<file path="config.mk">
export PLATFORM = asap7
export DESIGN_NAME = key_note_select
export DESIGN_NICKNAME = d
export VERILOG_FILES = /design/src/rtl/piano_pkg.sv /design/src/rtl/key_debounce.sv /design/src/rtl/key_note_select.sv
export SDC_FILE = /design/constraint.sdc
export NUM_CORES = 1
export LEC_CHECK = 0
export BUFFER_PORTS_ARGS = -buffer_cell BUFx2_ASAP7_75t_R
export CAP_MARGIN = 20
export CORE_MARGIN = 1
export CORE_UTILIZATION = 60
export CORNER = WC
export CTS_BUF_LIST = BUFx2_ASAP7_75t_R
export DETAILED_ROUTE_END_ITERATION = 8
export PLACE_DENSITY = 0.8
export SLEW_MARGIN = 20
export SYNTH_ARGS = -nofsm -noshare
export SYNTH_HDL_FRONTEND = slang
export SYNTH_SLANG_ARGS = --single-unit
</file>
<file path="constraint.sdc">
# times in ps, capacitances in fF
create_clock -name clk -period 1000 [get_ports clk]
set_input_delay 100 -clock clk [delete_from_list [all_inputs] [get_ports clk]]
set_output_delay 100 -clock clk [all_outputs]
set_load 1 [all_outputs]
</file>
<file path="src/rtl/piano_pkg.sv">
// Note table and divider helper shared by the key selector and the tone generator.
// Frequencies are in millihertz so semitone steps stay exact in integer math.
package piano_pkg;

   localparam int NUM_NOTES = 12;

   localparam longint unsigned NOTE_FREQ_MHZ [NUM_NOTES] = '{
      64'd440000, 64'd466164, 64'd493883, 64'd523251, 64'd554365, 64'd587330,
      64'd622254, 64'd659255, 64'd698456, 64'd739989, 64'd783991, 64'd830609
   };

   // Tone generator toggles when its counter equals this value, hence the -1.
   function automatic longint unsigned half_period_of(input longint unsigned clk_hz,
                                                      input int idx);
      return (clk_hz * 64'd1000) / (64'd2 * NOTE_FREQ_MHZ[idx]) - 64'd1;
   endfunction

endpackage

</file>
<file path="src/rtl/key_debounce.sv">
// One key: 2-flop synchroniser, tick-sampled stable counter, debounced level and
// single-cycle rise/fall events aligned with the debounced level change.
module key_debounce #(
   parameter int STABLE_TICKS = 10
) (
   input  logic clk,
   input  logic rst_n,
   input  logic key_i,
   input  logic tick_i,
   output logic deb_o,
   output logic rise_o,
   output logic fall_o
);

   localparam int CW = $clog2(STABLE_TICKS + 1);

   logic          meta_q;
   logic          sync_q;
   logic          deb_q;
   logic          rise_q;
   logic          fall_q;
   logic [CW-1:0] cnt_q;

   always_ff @(posedge clk or negedge rst_n) begin
      if (!rst_n) begin
         meta_q <= 1'b0;
         sync_q <= 1'b0;
         deb_q  <= 1'b0;
         rise_q <= 1'b0;
         fall_q <= 1'b0;
         cnt_q  <= '0;
      end else begin
         meta_q <= key_i;
         sync_q <= meta_q;
         rise_q <= 1'b0;
         fall_q <= 1'b0;
         if (tick_i) begin
            if (sync_q != deb_q) begin
               // The tick that completes the run flips the level and reports the edge.
               if (cnt_q == CW'(STABLE_TICKS - 1)) begin
                  deb_q  <= sync_q;
                  cnt_q  <= '0;
                  rise_q <= sync_q;
                  fall_q <= !sync_q;
               end else begin
                  cnt_q <= cnt_q + 1'b1;
               end
            end else begin
               cnt_q <= '0;
            end
         end
      end
   end

   assign deb_o  = deb_q;
   assign rise_o = rise_q;
   assign fall_o = fall_q;

endmodule

</file>
<file path="src/rtl/key_note_select.sv">
// Debounced key scan with last-note-priority monophonic selection; publishes the
// selected note as a half-period divider word for the square-wave tone generator.
module key_note_select
   import piano_pkg::*;
#(
   parameter int CLK_HZ       = 25000000,
   parameter int NUM_KEYS     = 12,
   parameter int TICK_CYCLES  = 25000,
   parameter int STABLE_TICKS = 10,
   parameter int DIV_W        = 16
) (
   input  logic                clk,
   input  logic                rst_n,
   input  logic [NUM_KEYS-1:0] keys,
   output logic                note_valid,
   output logic [3:0]          note_idx,
   output logic [DIV_W-1:0]    half_period,
   output logic                note_changed
);

   localparam int PW = (TICK_CYCLES > 1) ? $clog2(TICK_CYCLES) : 1;

   logic [PW-1:0]       pre_q;
   logic                tick;
   logic [NUM_KEYS-1:0] deb;
   logic [NUM_KEYS-1:0] rise;
   logic [NUM_KEYS-1:0] fall;
   logic [DIV_W-1:0]    hp_rom [NUM_KEYS];

   logic             valid_q, valid_d;
   logic [3:0]       idx_q, idx_d;
   logic [DIV_W-1:0] hp_q, hp_d;
   logic             changed_q, changed_d;

   if (NUM_KEYS > NUM_NOTES) begin : g_keys_err
      $error("NUM_KEYS exceeds the note table size");
   end

   for (genvar g = 0; g < NUM_KEYS; g++) begin : g_key
      localparam longint unsigned HP = half_period_of(64'(CLK_HZ), g);
      if (HP > ((64'd1 << DIV_W) - 64'd1)) begin : g_hp_err
         $error("half_period of note %0d does not fit in DIV_W bits", g);
      end
      assign hp_rom[g] = DIV_W'(HP);

      key_debounce #(
         .STABLE_TICKS(STABLE_TICKS)
      ) u_deb (
         .clk   (clk),
         .rst_n (rst_n),
         .key_i (keys[g]),
         .tick_i(tick),
         .deb_o (deb[g]),
         .rise_o(rise[g]),
         .fall_o(fall[g])
      );
   end

   assign tick = (pre_q == PW'(TICK_CYCLES - 1));

   always_ff @(posedge clk or negedge rst_n) begin
      if (!rst_n) begin
         pre_q <= '0;
      end else if (tick) begin
         pre_q <= '0;
      end else begin
         pre_q <= pre_q + 1'b1;
      end
   end

   function automatic logic [3:0] lowest_idx(input logic [NUM_KEYS-1:0] v);
      lowest_idx = 4'd0;
      for (int k = NUM_KEYS - 1; k >= 0; k--) begin
         if (v[k]) lowest_idx = 4'(k);
      end
   endfunction

   // A fresh press always wins; losing the sounding key falls back to the lowest held one.
   always_comb begin
      valid_d = valid_q;
      idx_d   = idx_q;
      if (|rise) begin
         valid_d = 1'b1;
         idx_d   = lowest_idx(rise);
      end else if (valid_q && fall[idx_q]) begin
         valid_d = |deb;
         idx_d   = lowest_idx(deb);
      end
      hp_d      = valid_d ? hp_rom[idx_d] : '0;
      changed_d = ({valid_d, idx_d, hp_d} != {valid_q, idx_q, hp_q});
   end

   always_ff @(posedge clk or negedge rst_n) begin
      if (!rst_n) begin
         valid_q   <= 1'b0;
         idx_q     <= 4'd0;
         hp_q      <= '0;
         changed_q <= 1'b0;
      end else begin
         valid_q   <= valid_d;
         idx_q     <= idx_d;
         hp_q      <= hp_d;
         changed_q <= changed_d;
      end
   end

   assign note_valid   = valid_q;
   assign note_idx     = idx_q;
   assign half_period  = hp_q;
   assign note_changed = changed_q;

endmodule

</file>
=== Word-level counts from Yosys, hierarchy flattened ===
Memory sizes are Yosys's and may differ from the RTL's.
Index checks and enable logic that the tools add are counted.

* Reduce and logical (&&, ||, !) cells: 27
* Add/subtract/negate cells: 13
* Shifts and indexed selects: 0
* Divide/modulo/power cells: 0
* Muxes and demuxes: 130
* Eq/ne operators: 26
* $lt $le $gt $ge: 2
* Bitwise logic cells: 1
* $mul: 0

{| class="wikitable"
|+ Operator list
! operator !! number
|-
| 2-to-1 mux 4 bit || 50
|-
| 2-to-1 mux 1 bit || 75
|-
| adder 4 x 1 -> 4 bit, second input constant || 12
|-
| == test 4 bit, second input constant || 12
|-
| 2-to-1 mux 16 bit || 3
|-
| AND reduction 3 bit || 12
|-
| OR reduction 12 bit || 2
|-
| != test 21 bit || 1
|-
| adder 15 x 1 -> 15 bit, second input constant || 1
|-
| == test 15 bit, second input constant || 1
|-
| 2-to-1 mux 15 bit || 1
|-
| zero test 1 bit || 12
|-
| != test 1 bit || 12
|-
| greater-or-equal comparator 5 bit, second input constant || 1
|-
| less-than comparator 4 x 5 -> 1 bit, second input constant || 1
|-
| inverter 4 -> 5 bit || 1
|-
| binary-select mux 1 bit (select 4 bit) || 1
|-
| logical AND 1 bit || 1
|}

* Bits in latches: 0
* Memory bits (writable): 0
* Register bits after elaboration: 145
* Bits in read-only memories: 256
* Memories kept: 1
* Input port bits: 14
* Logic and storage cells: 277
* Output and inout bits: 22

{| class="wikitable"
|+ Memory list
! name !! words !! width !! read ports !! clocked after memory_dff !! wr ports !! RTL line !! RTL
|-
| (name not given) || 16 || 16 || 1 || 0 || 0 || key_note_select.sv:89 || <nowiki>hp_d = valid_d ? hp_rom[idx_d] : '0;</nowiki>
|}

=== Depth between registers and ports, before layout ===
Gate-level depths: netlist of run 1.

* Depth after elaboration: 20
* Depth in mapped cells: 16
* Depth with buffers taken out: 12

=== Cells and area by module ===
A second synthesis of run 1 with hierarchy kept.

* Cell total of the unflattened synthesis: 803
* Area, all modules: 117.981 um2

{| class="wikitable"
|+ By module, submodules not included
! module !! cells each !! times used !! sequential area each (um2) !! area an instance (um2)
|-
| key_debounce || 39 || 12 || 3.412 || 6.211
|-
| key_note_select || 335 || 1 || 13.647 || 43.448
|}

=== Worst setup path before layout of run 1 ===
No wires, ideal clock.

* Kind: flip-flop to flip-flop
* Start: register idx_q[0] (netlist: note_idx[0])
* End: register changed_q (netlist: note_changed)
* Setup slack: 251.0 ps
* Period minus slack after synthesis: 749.0 ps
* Stages on the path, launching flop included: 16
* Path buffers: 3
* Required time: 987.1 ps
* Arrival time: 736.1 ps
* Path through: DFFASRHQNx1 BUFx6f OR2x2 OAI21x1 AO221x1 AND4x1 OA211x2 OR2x2 BUFx12f INVx8 BUFx12f OA211x2 OA21x2 OR5x1 OR5x1 OR3x1

* Cells in the longest elaborated chain, start to end: 11
* Elaborated cells between the ends (all ways): 13
* Those cells by class: eq/ne: 1; mux: 9; bitwise: 1; reduce/logical: 1; memory: 1

{| class="wikitable"
|+ RTL lines
! what !! RTL line !! RTL
|-
| from (decl) || key_note_select.sv:31 || <nowiki>logic [3:0] idx_q, idx_d;</nowiki>
|-
| from (signal assigned) || key_note_select.sv:101 || <nowiki>idx_q <= idx_d;</nowiki>
|-
| binary-select mux 1 bit (select 4 bit) (*) || key_note_select.sv:85 || <nowiki>end else if (valid_q && fall[idx_q]) begin</nowiki>
|-
| 2-to-1 mux 1 bit (implied by the code) (*) || key_note_select.sv:85 ||
|-
| logical AND 1 bit (*) || key_note_select.sv:85 ||
|-
| 2-to-1 mux 4 bit (*) || key_note_select.sv:85 ||
|-
| 2-to-1 mux 4 bit (*) || key_note_select.sv:82 || <nowiki>if (|rise) begin</nowiki>
|-
| via idx_d[3] || key_note_select.sv:31 ||
|-
| inverter 4 -> 5 bit (implied by the code) || key_note_select.sv:89 ||
|-
| memory (16 x 16 bit) || - ||
|-
| 2-to-1 mux 16 bit (implied by the code) (2 in a row) || key_note_select.sv:89 ||
|-
| 2-to-1 mux 16 bit || key_note_select.sv:89 ||
|-
| != test 21 bit (*) || key_note_select.sv:90 || <nowiki>changed_d = ({valid_d, idx_d, hp_d} != {valid_q, idx_q, hp_q});</nowiki>
|-
| via changed_d || key_note_select.sv:33 || <nowiki>logic changed_q, changed_d;</nowiki>
|-
| to (signal assigned) || key_note_select.sv:103 || <nowiki>changed_q <= changed_d;</nowiki>
|-
| to (decl) || key_note_select.sv:33 ||
|}

The timed path passes the listed nets; every way through them passes the cells marked *. The select of a mux whose other input is x is not followed.
A chain may end at the register's enable or synchronous reset.

=== Final worst setup path of run 1 ===
* Start: register idx_q[0] (netlist: note_idx[0])
* End: register changed_q (netlist: note_changed)

* Cells in the longest elaborated chain, start to end: 11
* Elaborated cells between the ends (all ways): 13
* Those cells by class: eq/ne: 1; mux: 9; bitwise: 1; reduce/logical: 1; memory: 1

{| class="wikitable"
|+ RTL lines
! what !! RTL line !! RTL
|-
| binary-select mux 1 bit (select 4 bit) || key_note_select.sv:85 ||
|-
| 2-to-1 mux 1 bit (implied by the code) || key_note_select.sv:85 ||
|-
| logical AND 1 bit || key_note_select.sv:85 ||
|-
| 2-to-1 mux 4 bit || key_note_select.sv:85 ||
|-
| 2-to-1 mux 4 bit || key_note_select.sv:82 ||
|-
| inverter 4 -> 5 bit (implied by the code) || key_note_select.sv:89 ||
|-
| memory (16 x 16 bit) || - ||
|-
| 2-to-1 mux 16 bit (implied by the code) (2 in a row) || key_note_select.sv:89 ||
|-
| 2-to-1 mux 16 bit (*) || key_note_select.sv:89 ||
|-
| via hp_d[8] || key_note_select.sv:32 || <nowiki>logic [DIV_W-1:0] hp_q, hp_d;</nowiki>
|-
| != test 21 bit (*) || key_note_select.sv:90 ||
|-
| via changed_d || key_note_select.sv:33 ||
|}

Marks and branches as above.

==> reports/results.ini, run 1 <==
[sta]
period_share_pct = 87.17
final-max-slew-violation-count = 0
setup_tns_ps = 0
fin_hold_ws_ps = 10.35
slew_headroom_pct = 29.66
fin_crit_ps = 871.7
rsz0062_at_grt = no
timing.final.ws_setup_ps = 128.3
timing.fmax_mhz = 1147
finalClockSkew_ps = 14.96
finalSetupViolCount = 0
hold_viol = 0
tightestPinTransition_ps = 225.1

[placed_design]
gp_congestion = 0.5795
dp_cells = 1045
numPortBuffers = 34
dpl.hpwl_um = 1360
dp_slack_ps = 150.2

[floorplan]
start_util_pct = 61.83
die_area_um2 = 250.9
ioPinCount = 36
floorplan.rows = 50
core-area_um2 = 185.9
die_y_um = 15.84
fp.dieW_um = 15.84

[finish]
fin_cells = 1113
diodes = 0
drive_above_1_share_pct = 26.85
fillCellCount = 1002
area_growth_syn_to_layout_pct = 12.84
final_cell_mix = DFFASRHQNx1, TIEHIx1, INVx1
final_core_util_pct = 69.76
fin_nets = 1015

[routing]
via_per_inst = 7.084
drt_first_iter_violations = 204
wl_per_cell_um = 1.721
routed_wirelength_um = 1915
ant_nets = 0
drc = 0
vias = 7885
dr.pass1.iters = 4

[global_routing]
grt_max_degree = 91
grt_pass1_wl_um = 3158
grtUsageTotal_pct = 9.536
overflow = 0
first_global_vias = 6970

[status]
status = complete, no violations

[worst_setup_path]
r2r_cells = 12
critPathArrivalTime_ps = 996
path_class = reg -> reg
startpoint_type = register
r2r_slack_ps = 128
r2r-end = note_changed
r2r_start = note_idx[0]
crit_fanout = 15
crit_required_ps = 1124
crit_path_end_kind = register

[yosys]
async_reset_ff_share_pct = 100.0
netlist_area_um2 = 114.9
ys_ff_latch = 144
synth-xor-area-share_pct = 4.503
syn_area_per_cell_um2 = 0.1453
synth-compound-area-share_pct = 20.99
synth_fa_ha_area_share_pct = 0.1142
synthDistinctLibCells = 43
synth-simple-area-share_pct = 19.73
yosysSeqAreaShare_pct = 47.49
synthCells = 791
synth_comb_area_leader = compound AO/OA/AOI/OAI gates
synthFlopType = DFFASRHQNx1
yosysWarningCount = 1

[cts]
cts_tree = built
cts_setup_buffers = 0
clock-sinks = 144
cts.reportedPaths.clkPinSlew_ps = 59
clock_latency_ps = 131
cts.path.max_buffers = 2
cts_hold_buf = 25
clockRootBuffer = BUFx2
ctsResizeCount = 0
htreeDepth = 4
cts_made_buffers = 17

[power_and_ir_drop]
p_clk_share_pct = 43.4
leakagePower_nw = 1471
p_sw_share_pct = 36.10
seqPwrFrac_pct = 49.2
comb_power_share_pct = 7.5
internal_power_w = 0.0001023
p_sw_w = 0.00005863
vdd_drop_max_mv = 0.6110
power_density_nw_per_um2 = 1252

[job]
cap_viol_max_count = 0

[hold_path]
hold_class = in -> async

## critical path, cell delays in order (launching register included)
cell and delay [ps]:
DFFASRHQNx1 155, INVx2 56, AO21x1 51, AO32x1 63, OA31x2 45, NOR3x1 84, INVx2 86, OA211x2 89
OA21x2 39, OA21x2 39, XNOR2x2 40, OR5x1 71, OR3x1 44
## worst max path at each step
| stage | slack (ps) | end | cells past startpoint | start |
|---|---|---|---|---|
| finish | 128 | note_changed | 12 | note_idx[0] |
| global route | 106 | note_changed | 12 | note_idx[0] |
| CTS | 135 | note_changed | 12 | note_idx[0] |
| detailed placement | 150 | note_changed | 12 | note_idx[0] |
| global placement | 155 | note_changed | 12 | note_idx[0] |
| floorplan | 251 | note_changed | 15 | note_idx[0] |
## cell families (layout without fill, tap and decap cells)
| group | after synthesis | count (layout) |
|---|---|---|
| buffers and inverters | 152 | 231 |
| AO/OA/AOI/OAI | 217 | 217 |
| XOR/XNOR | 32 | 32 |
| AND/OR/NAND/NOR | 243 | 243 |
| flip-flops | 144 | 144 |
| adder cells (fa/ha/maj) | 1 | 1 |
| other | 2 | 145 |
## cells in the mapped netlist (2+ instances only)
master       count  area (um2)
AND2x2          22       1.925
AND3x1          58       5.074
AND4x1          20       2.041
AND5x1          11       1.283
AO21x1          62       5.424
AO221x1          2      0.2916
AO22x1          14       1.837
AO31x2           2      0.4666
AO32x1           6      0.6998
AOI211x1         2      0.3499
AOI21x1         11       1.283
AOI221x1         2      0.4082
AOI22x1          2      0.2916
BUFx12f          2      0.5249
BUFx2           21       1.531
BUFx3            4      0.3499
DFFASRHQNx1    144       54.59
INVx1          118       5.161
INVx2            5      0.2916
NAND2x1         43       3.762
NOR2x1          16       1.400
NOR3x1           2      0.3208
OA211x2         11       1.283
OA21x2          67       6.838
OA22x2           7       1.021
OA31x2           3      0.6561
OAI21x1         16       1.866
OAI22x1          8       1.166
OR2x2           14       1.225
OR3x1           20       1.750
OR4x1           31       3.164
OR5x1            5      0.5832
XNOR2x1          3      0.5249
XNOR2x2         17       2.726
XOR2x2          12       1.925
## per-stage QoR
step                 power [W]  instance area, um2
floorplan           0.00008898               121.2
global placement    0.00009257               124.5
detailed placement  0.00009264               124.5
CTS                  0.0001628               128.8
global route         0.0001686               129.7
finish               0.0001624               129.7
## layout make-up
class                   count  area [um2]  share of cell area (%)
inverters                 124       5.599                   4.317
tie cells                 145       6.342                   4.890
well taps                 100       2.916                   2.248
flip-flops and latches    144       54.59                   42.09
clock buffers              19       1.385                   1.068
repair buffers             76       5.672                   4.373
clock inverters            12       1.079                  0.8319
multi-input cells         493       52.11                   40.18
## state kept, by name (all words and copies together) (netlist names), 4 cells and up
register            flops
half_period            15
g_key.u_deb.fall_o     12
pre_q                  15
note_idx                4
g_key.u_deb.rise_o     12
g_key.u_deb.sync_q     12
g_key.u_deb.cnt_q      48
g_key.u_deb.meta_q     12
g_key.u_deb.deb_o      12
## metal layers
layer	vias up	GRT usage (%)	share of wire [%]	wire length [um]
M7	-	0	0	0
M6	0	0	0	0
M5	0	2.082	1.8	34
M4	27	2.576	9.6	183
M3	448	20.22	53	1012
M2	4391	21.71	36	685
M1	3019	-	-	-
## power by group through the flow
stage          clock network [W]    logic, W  registers (W)
6_report               0.0000704   0.0000121      0.0000799
3_5_place_dp                   0   0.0000101      0.0000826
2_1_floorplan                  0  0.00000653      0.0000825
3_3_place_gp                   0   0.0000100      0.0000826
4_1_cts                0.0000715   0.0000113      0.0000799
5_1_grt                0.0000756   0.0000130      0.0000800
No activity file was read; power rests on OpenSTA's default activity.
==> run 2, diff against run 1 <==
CAP_MARGIN = unset   (was 20)
clock period = 1130 ps   (was 1000 ps; I/O delays follow)
==> reports/results.ini, run 2 (synthesis gave the netlist of run 1 again) <==
[sta]
final-max-slew-violation-count = 0
timing.fmax_mhz = 1104
hold_viol = 0
timing.final.ws_setup_ps = 224.5
finalSetupViolCount = 0
setup_tns_ps = 0
period_share_pct = 80.13
fin_crit_ps = 905.5
slew_headroom_pct = 27.55
tightestPinTransition_ps = 231.8
finalClockSkew_ps = 12.56
rsz0062_at_grt = no

[cts]
cts_tree = built
cts.path.max_buffers = 2
clock-sinks = 144
clockRootBuffer = BUFx2
cts_made_buffers = 17
clock_latency_ps = 129
cts.reportedPaths.clkPinSlew_ps = 62
htreeDepth = 4

[placed_design]
numPortBuffers = 34
dp_slack_ps = 249.9
dpl.hpwl_um = 1376
gp_congestion = 0.6015

[routing]
routed_wirelength_um = 1937
drc = 0
wl_per_cell_um = 1.755
vias = 7820
dr.pass1.iters = 4
via_per_inst = 7.083
ant_nets = 0
drt_first_iter_violations = 210

[finish]
area_growth_syn_to_layout_pct = 13.38
drive_above_1_share_pct = 26.20
largest_register = g_key.u_deb.cnt_q
diodes = 0
fin_nets = 1006
final_cell_mix = DFFASRHQNx1, TIEHIx1, INVx1
largest_reg_flops = 48

[hold_path]
hold_class = in -> async

[global_routing]
grtUsageTotal_pct = 9.706
grt_pass1_wl_um = 3219
grt_max_degree = 100
first_global_vias = 6908
overflow = 0

[power_and_ir_drop]
power_density_nw_per_um2 = 1098
vdd_drop_max_mv = 0.6603
leakagePower_nw = 1492

[worst_setup_path]
cpPeakStageDelay_ps = 157
critPathArrivalTime_ps = 1028
crit_chain = INVx2, OAI21x1, AO221x1, AND3x1, AO32x1, INVx1, OA211x2, AO32x1, XNOR2x1, OR3x1, OR5x1, OR3x1
startpoint_type = register
cp_top_family = compound AO/OA/AOI/OAI gates
crit_required_ps = 1253
crit_path_end_kind = register
path_class = reg -> reg
cp_slowest_cell = DFFASRHQNx1
crit_fanout = 24
path_buf_inv = 2

[floorplan]
core-area_um2 = 185.9
fp.dieW_um = 15.84
die_y_um = 15.84
die_area_um2 = 250.9
start_util_pct = 61.83
floorplan.rows = 50
ioPinCount = 36

[job]
cap_viol_max_count = 0

[status]
status = complete, no violations

[run 2: cell types whose count changed in the layout (fill, tap and decap cells not counted)]
cell / previous run / this run
INVx6: 3 / 1
INVx4: 3 / 2
BUFx10: 0 / 1
INVx3: 2 / 1
BUFx24: 0 / 2
BUFx6f: 1 / 2
BUFx2: 92 / 78
INVx2: 7 / 10
CKINVDCx5p33: 0 / 2
[run 2: through the flow]
stage          util [%]  instances  hold WS [ps]  cell area [um2]  total power, W
2_1_floorplan         -        934         67.23            121.2      0.00007891
3_3_place_gp      66.91       1043         67.19            124.4      0.00008206
3_5_place_dp      66.91       1043         68.21            124.4      0.00008212
4_1_cts           69.29       1096        0.2501            128.8       0.0001430
5_1_grt           70.10       1104         3.706            130.3       0.0001490
6_report          70.10       1104         18.77            130.3       0.0001431
[run 2: cell type report]
class	count	area, um2
Clock buffer	18	1.312
Clock inverter	13	1.502
Fill cell	946	55.58
Inverter	124	5.599
Multi-Input combinational cell	493	52.11
Sequential cell	144	54.59
Tap cell	100	2.916
Tie cell	145	6.342
Timing Repair Buffer	67	5.949
[run 2: path summary, 6_finish.rpt]
path	start	end	slack (ps)	depth (start not counted)
worst max-delay path	note_idx[0]	note_changed	225	12
worst min-delay path	rst_n	g_key[7].u_deb.cnt_q[3]	19	3
worst max register to register	note_idx[0]	note_changed	225	12
worst min register to register	g_key[7].u_deb.meta_q	g_key[7].u_deb.sync_q	61	1
max in group asynchronous	rst_n	g_key[0].u_deb.cnt_q[0]	941	4
min in group clk	keys[9]	g_key[9].u_deb.meta_q	25	3
[run 2: what timing repair did]
action | in CTS | in global routing
endpoints found under the hold margin | 12 | 59
hold buffers | 22 | 4
gates resized for setup | 0 | 0
setup buffers | 0 | 0
[run 2: metal layers]
metal	vias up	global-route usage, %	wire length (um)
M1	3001	-	-
M2	4324	23.14	712
M3	455	19.82	1008
M4	40	2.862	188
M5	0	1.785	29
M6	0	0	0
M7	-	0	0
[run 2: where the power goes]
group          switching, W  internal [W]  total [W]
logic            0.00000674    0.00000324  0.0000112
clock network     0.0000439     0.0000172  0.0000612
registers       0.000000835     0.0000696  0.0000707
[run 2: tightest hold or removal path: stages]
cell and delay (ps):
BUFx2 20, BUFx6f 26, BUFx24 38
==> run 3, diff against run 2 <==
clock period = 850 ps   (was 1130 ps; I/O delays follow)
==> reports/results.ini, run 3 (synthesis gave the netlist of run 1 again) <==
[placed_design]
dpl.hpwl_um = 1426
gp_congestion = 0.5960
placed_area_um2 = 125.5
numPortBuffers = 34

[routing]
via_per_inst = 7.013
drt_first_iter_violations = 178
ant_nets = 0
routed_wirelength_um = 1964
vias = 7932
dr.pass1.iters = 4
drc = 0
wl_per_cell_um = 1.737

[worst_setup_path]
crit_fanout = 16
worst-path-stages = 12
r2r_cells = 12
crit_path_end_kind = register
crit_path_frequent_cell = OR5x1
cpPeakStageDelay_ps = 138
r2r_slack_ps = 44
r2r-end = note_changed
path_buf_inv = 2
critPathArrivalTime_ps = 926
path_class = reg -> reg
crit_required_ps = 970
startpoint_type = register
cp_slowest_cell = DFFASRHQNx1
cp_top_family = compound AO/OA/AOI/OAI gates
worstSetupStartpoint = note_idx[0]
endpoint = note_changed
r2r_start = note_idx[0]
crit_chain = INVx2, AO21x1, AO32x1, OR5x1, OA211x2, OR2x2, INVx8, OA31x2, OA21x2, XNOR2x2, OR5x1, OR3x1

[floorplan]
die_area_um2 = 250.9
floorplan.rows = 50
fp.dieW_um = 15.84
ioPinCount = 36
core-area_um2 = 185.9
start_util_pct = 61.83
die_y_um = 15.84

[power_and_ir_drop]
power_density_nw_per_um2 = 1421
vdd_drop_max_mv = 0.7499
p_sw_w = 0.00006512
p_clk_share_pct = 41.6
seqPwrFrac_pct = 50.3
p_sw_share_pct = 34.86
leakagePower_nw = 1510
internal_power_w = 0.0001202
comb_power_share_pct = 8.1

[sta]
rsz0062_at_grt = no
timing.fmax_mhz = 1241
fin_crit_ps = 806.0
slew_headroom_pct = 28.29
setup_tns_ps = 0
tightestPinTransition_ps = 229.5
final-max-slew-violation-count = 0
finalSetupViolCount = 0
hold_viol = 0
finalClockSkew_ps = 13.18
period_share_pct = 94.83

[hold_path]
hold_class = in -> reg

[cts]
cts.path.max_buffers = 2
htreeDepth = 4
clockRootBuffer = BUFx2
ctsResizeCount = 0
cts_tree = built
cts_made_buffers = 17
cts_setup_buffers = 0
cts.reportedPaths.clkPinSlew_ps = 60
clock-sinks = 144
clock_latency_ps = 129

[job]
cap_viol_max_count = 0

[status]
status = complete, no violations

[global_routing]
grt_pass1_wl_um = 3270
m4_usage_pct = 2.512
m3_usage_pct = 20.66
overflow = 0
grt_busiest_layer = M2
grt_max_degree = 97
first_global_vias = 7174
grtUsageTotal_pct = 9.914
use_m2_pct = 22.73

[finish]
largest_reg_flops = 48
drive_above_1_share_pct = 28.13
fin_nets = 1034
final_area_um2 = 131.5
area_growth_syn_to_layout_pct = 14.37
fillCellCount = 998
diodes = 0
final_cell_mix = DFFASRHQNx1, TIEHIx1, INVx1
largest_register = g_key.u_deb.cnt_q
final_core_util_pct = 70.71

-- run 3: changes by cell type in the layout (fill, tap and decap cells not counted), moves of 2 or more --
cell and change:
INVx2 -3, CKINVDCx5p33 -2, BUFx16f +2, BUFx2 +31, INVx3 +2, BUFx24 -2
-- run 3: worst min path at each step --
| stage | start | end | cells past startpoint |
|---|---|---|---|
| 2_1_floorplan | rst_n | g_key[0].u_deb.cnt_q[0] | 0 |
| 3_3_place_gp | g_key[11].u_deb.meta_q | g_key[11].u_deb.sync_q | 1 |
| 3_5_place_dp | g_key[11].u_deb.meta_q | g_key[11].u_deb.sync_q | 1 |
| 4_1_cts | rst_n | g_key[5].u_deb.cnt_q[0] | 2 |
| 5_1_grt | keys[11] | g_key[11].u_deb.meta_q | 4 |
| 6_report | keys[1] | g_key[1].u_deb.meta_q | 4 |
-- run 3: per-stage QoR --
stage	power, W	hold WS (ps)	cells	setup slack, ps
after floorplan	0.0001044	56.75	934	101.0
after global placement	0.0001087	67.37	1058	76.07
after detailed placement	0.0001088	68.94	1058	63.54
after CTS	0.0001870	0.1767	1125	54.07
after global routing	0.0001947	3.778	1131	26.20
final	0.0001868	23.11	1131	43.97
-- run 3: worst min-delay path, delay by kind of cell --
family                 cells  cell delay, ps
buffers and inverters      4             101
-- run 3: layout make-up --
cell class / count / area, um2 / share of cell area (%)
sequential: 144 / 54.59 / 41.53
tap: 100 / 2.916 / 2.218
clock inverter: 10 / 0.8165 / 0.6211
timing repair buffer: 95 / 7.625 / 5.801
tie: 145 / 6.342 / 4.825
clock buffer: 20 / 1.458 / 1.109
inverter: 124 / 5.599 / 4.259
multi-input combinational: 493 / 52.11 / 39.64
-- run 3: what timing repair did --
action,CTS,global route
endpoints found under the setup margin,0,0
hold endpoints to repair,107,32
hold buffers,37,4
-- run 3: layer usage --
metal  vias to the layer above  wire length (um)
M7                           -                 0
M6                           0                 0
M5                           0                42
M4                          44               181
M3                         456              1019
M2                        4375               720
M1                        3057                 -
-- run 3: power groups by stage --
stage	registers [W]	clock network, W	logic, W
2_1_floorplan	0.0000970	0	0.00000748
3_3_place_gp	0.0000971	0	0.0000116
3_5_place_dp	0.0000971	0	0.0000116
4_1_cts	0.0000940	0.0000792	0.0000139
5_1_grt	0.0000941	0.0000844	0.0000162
6_report	0.0000939	0.0000778	0.0000151
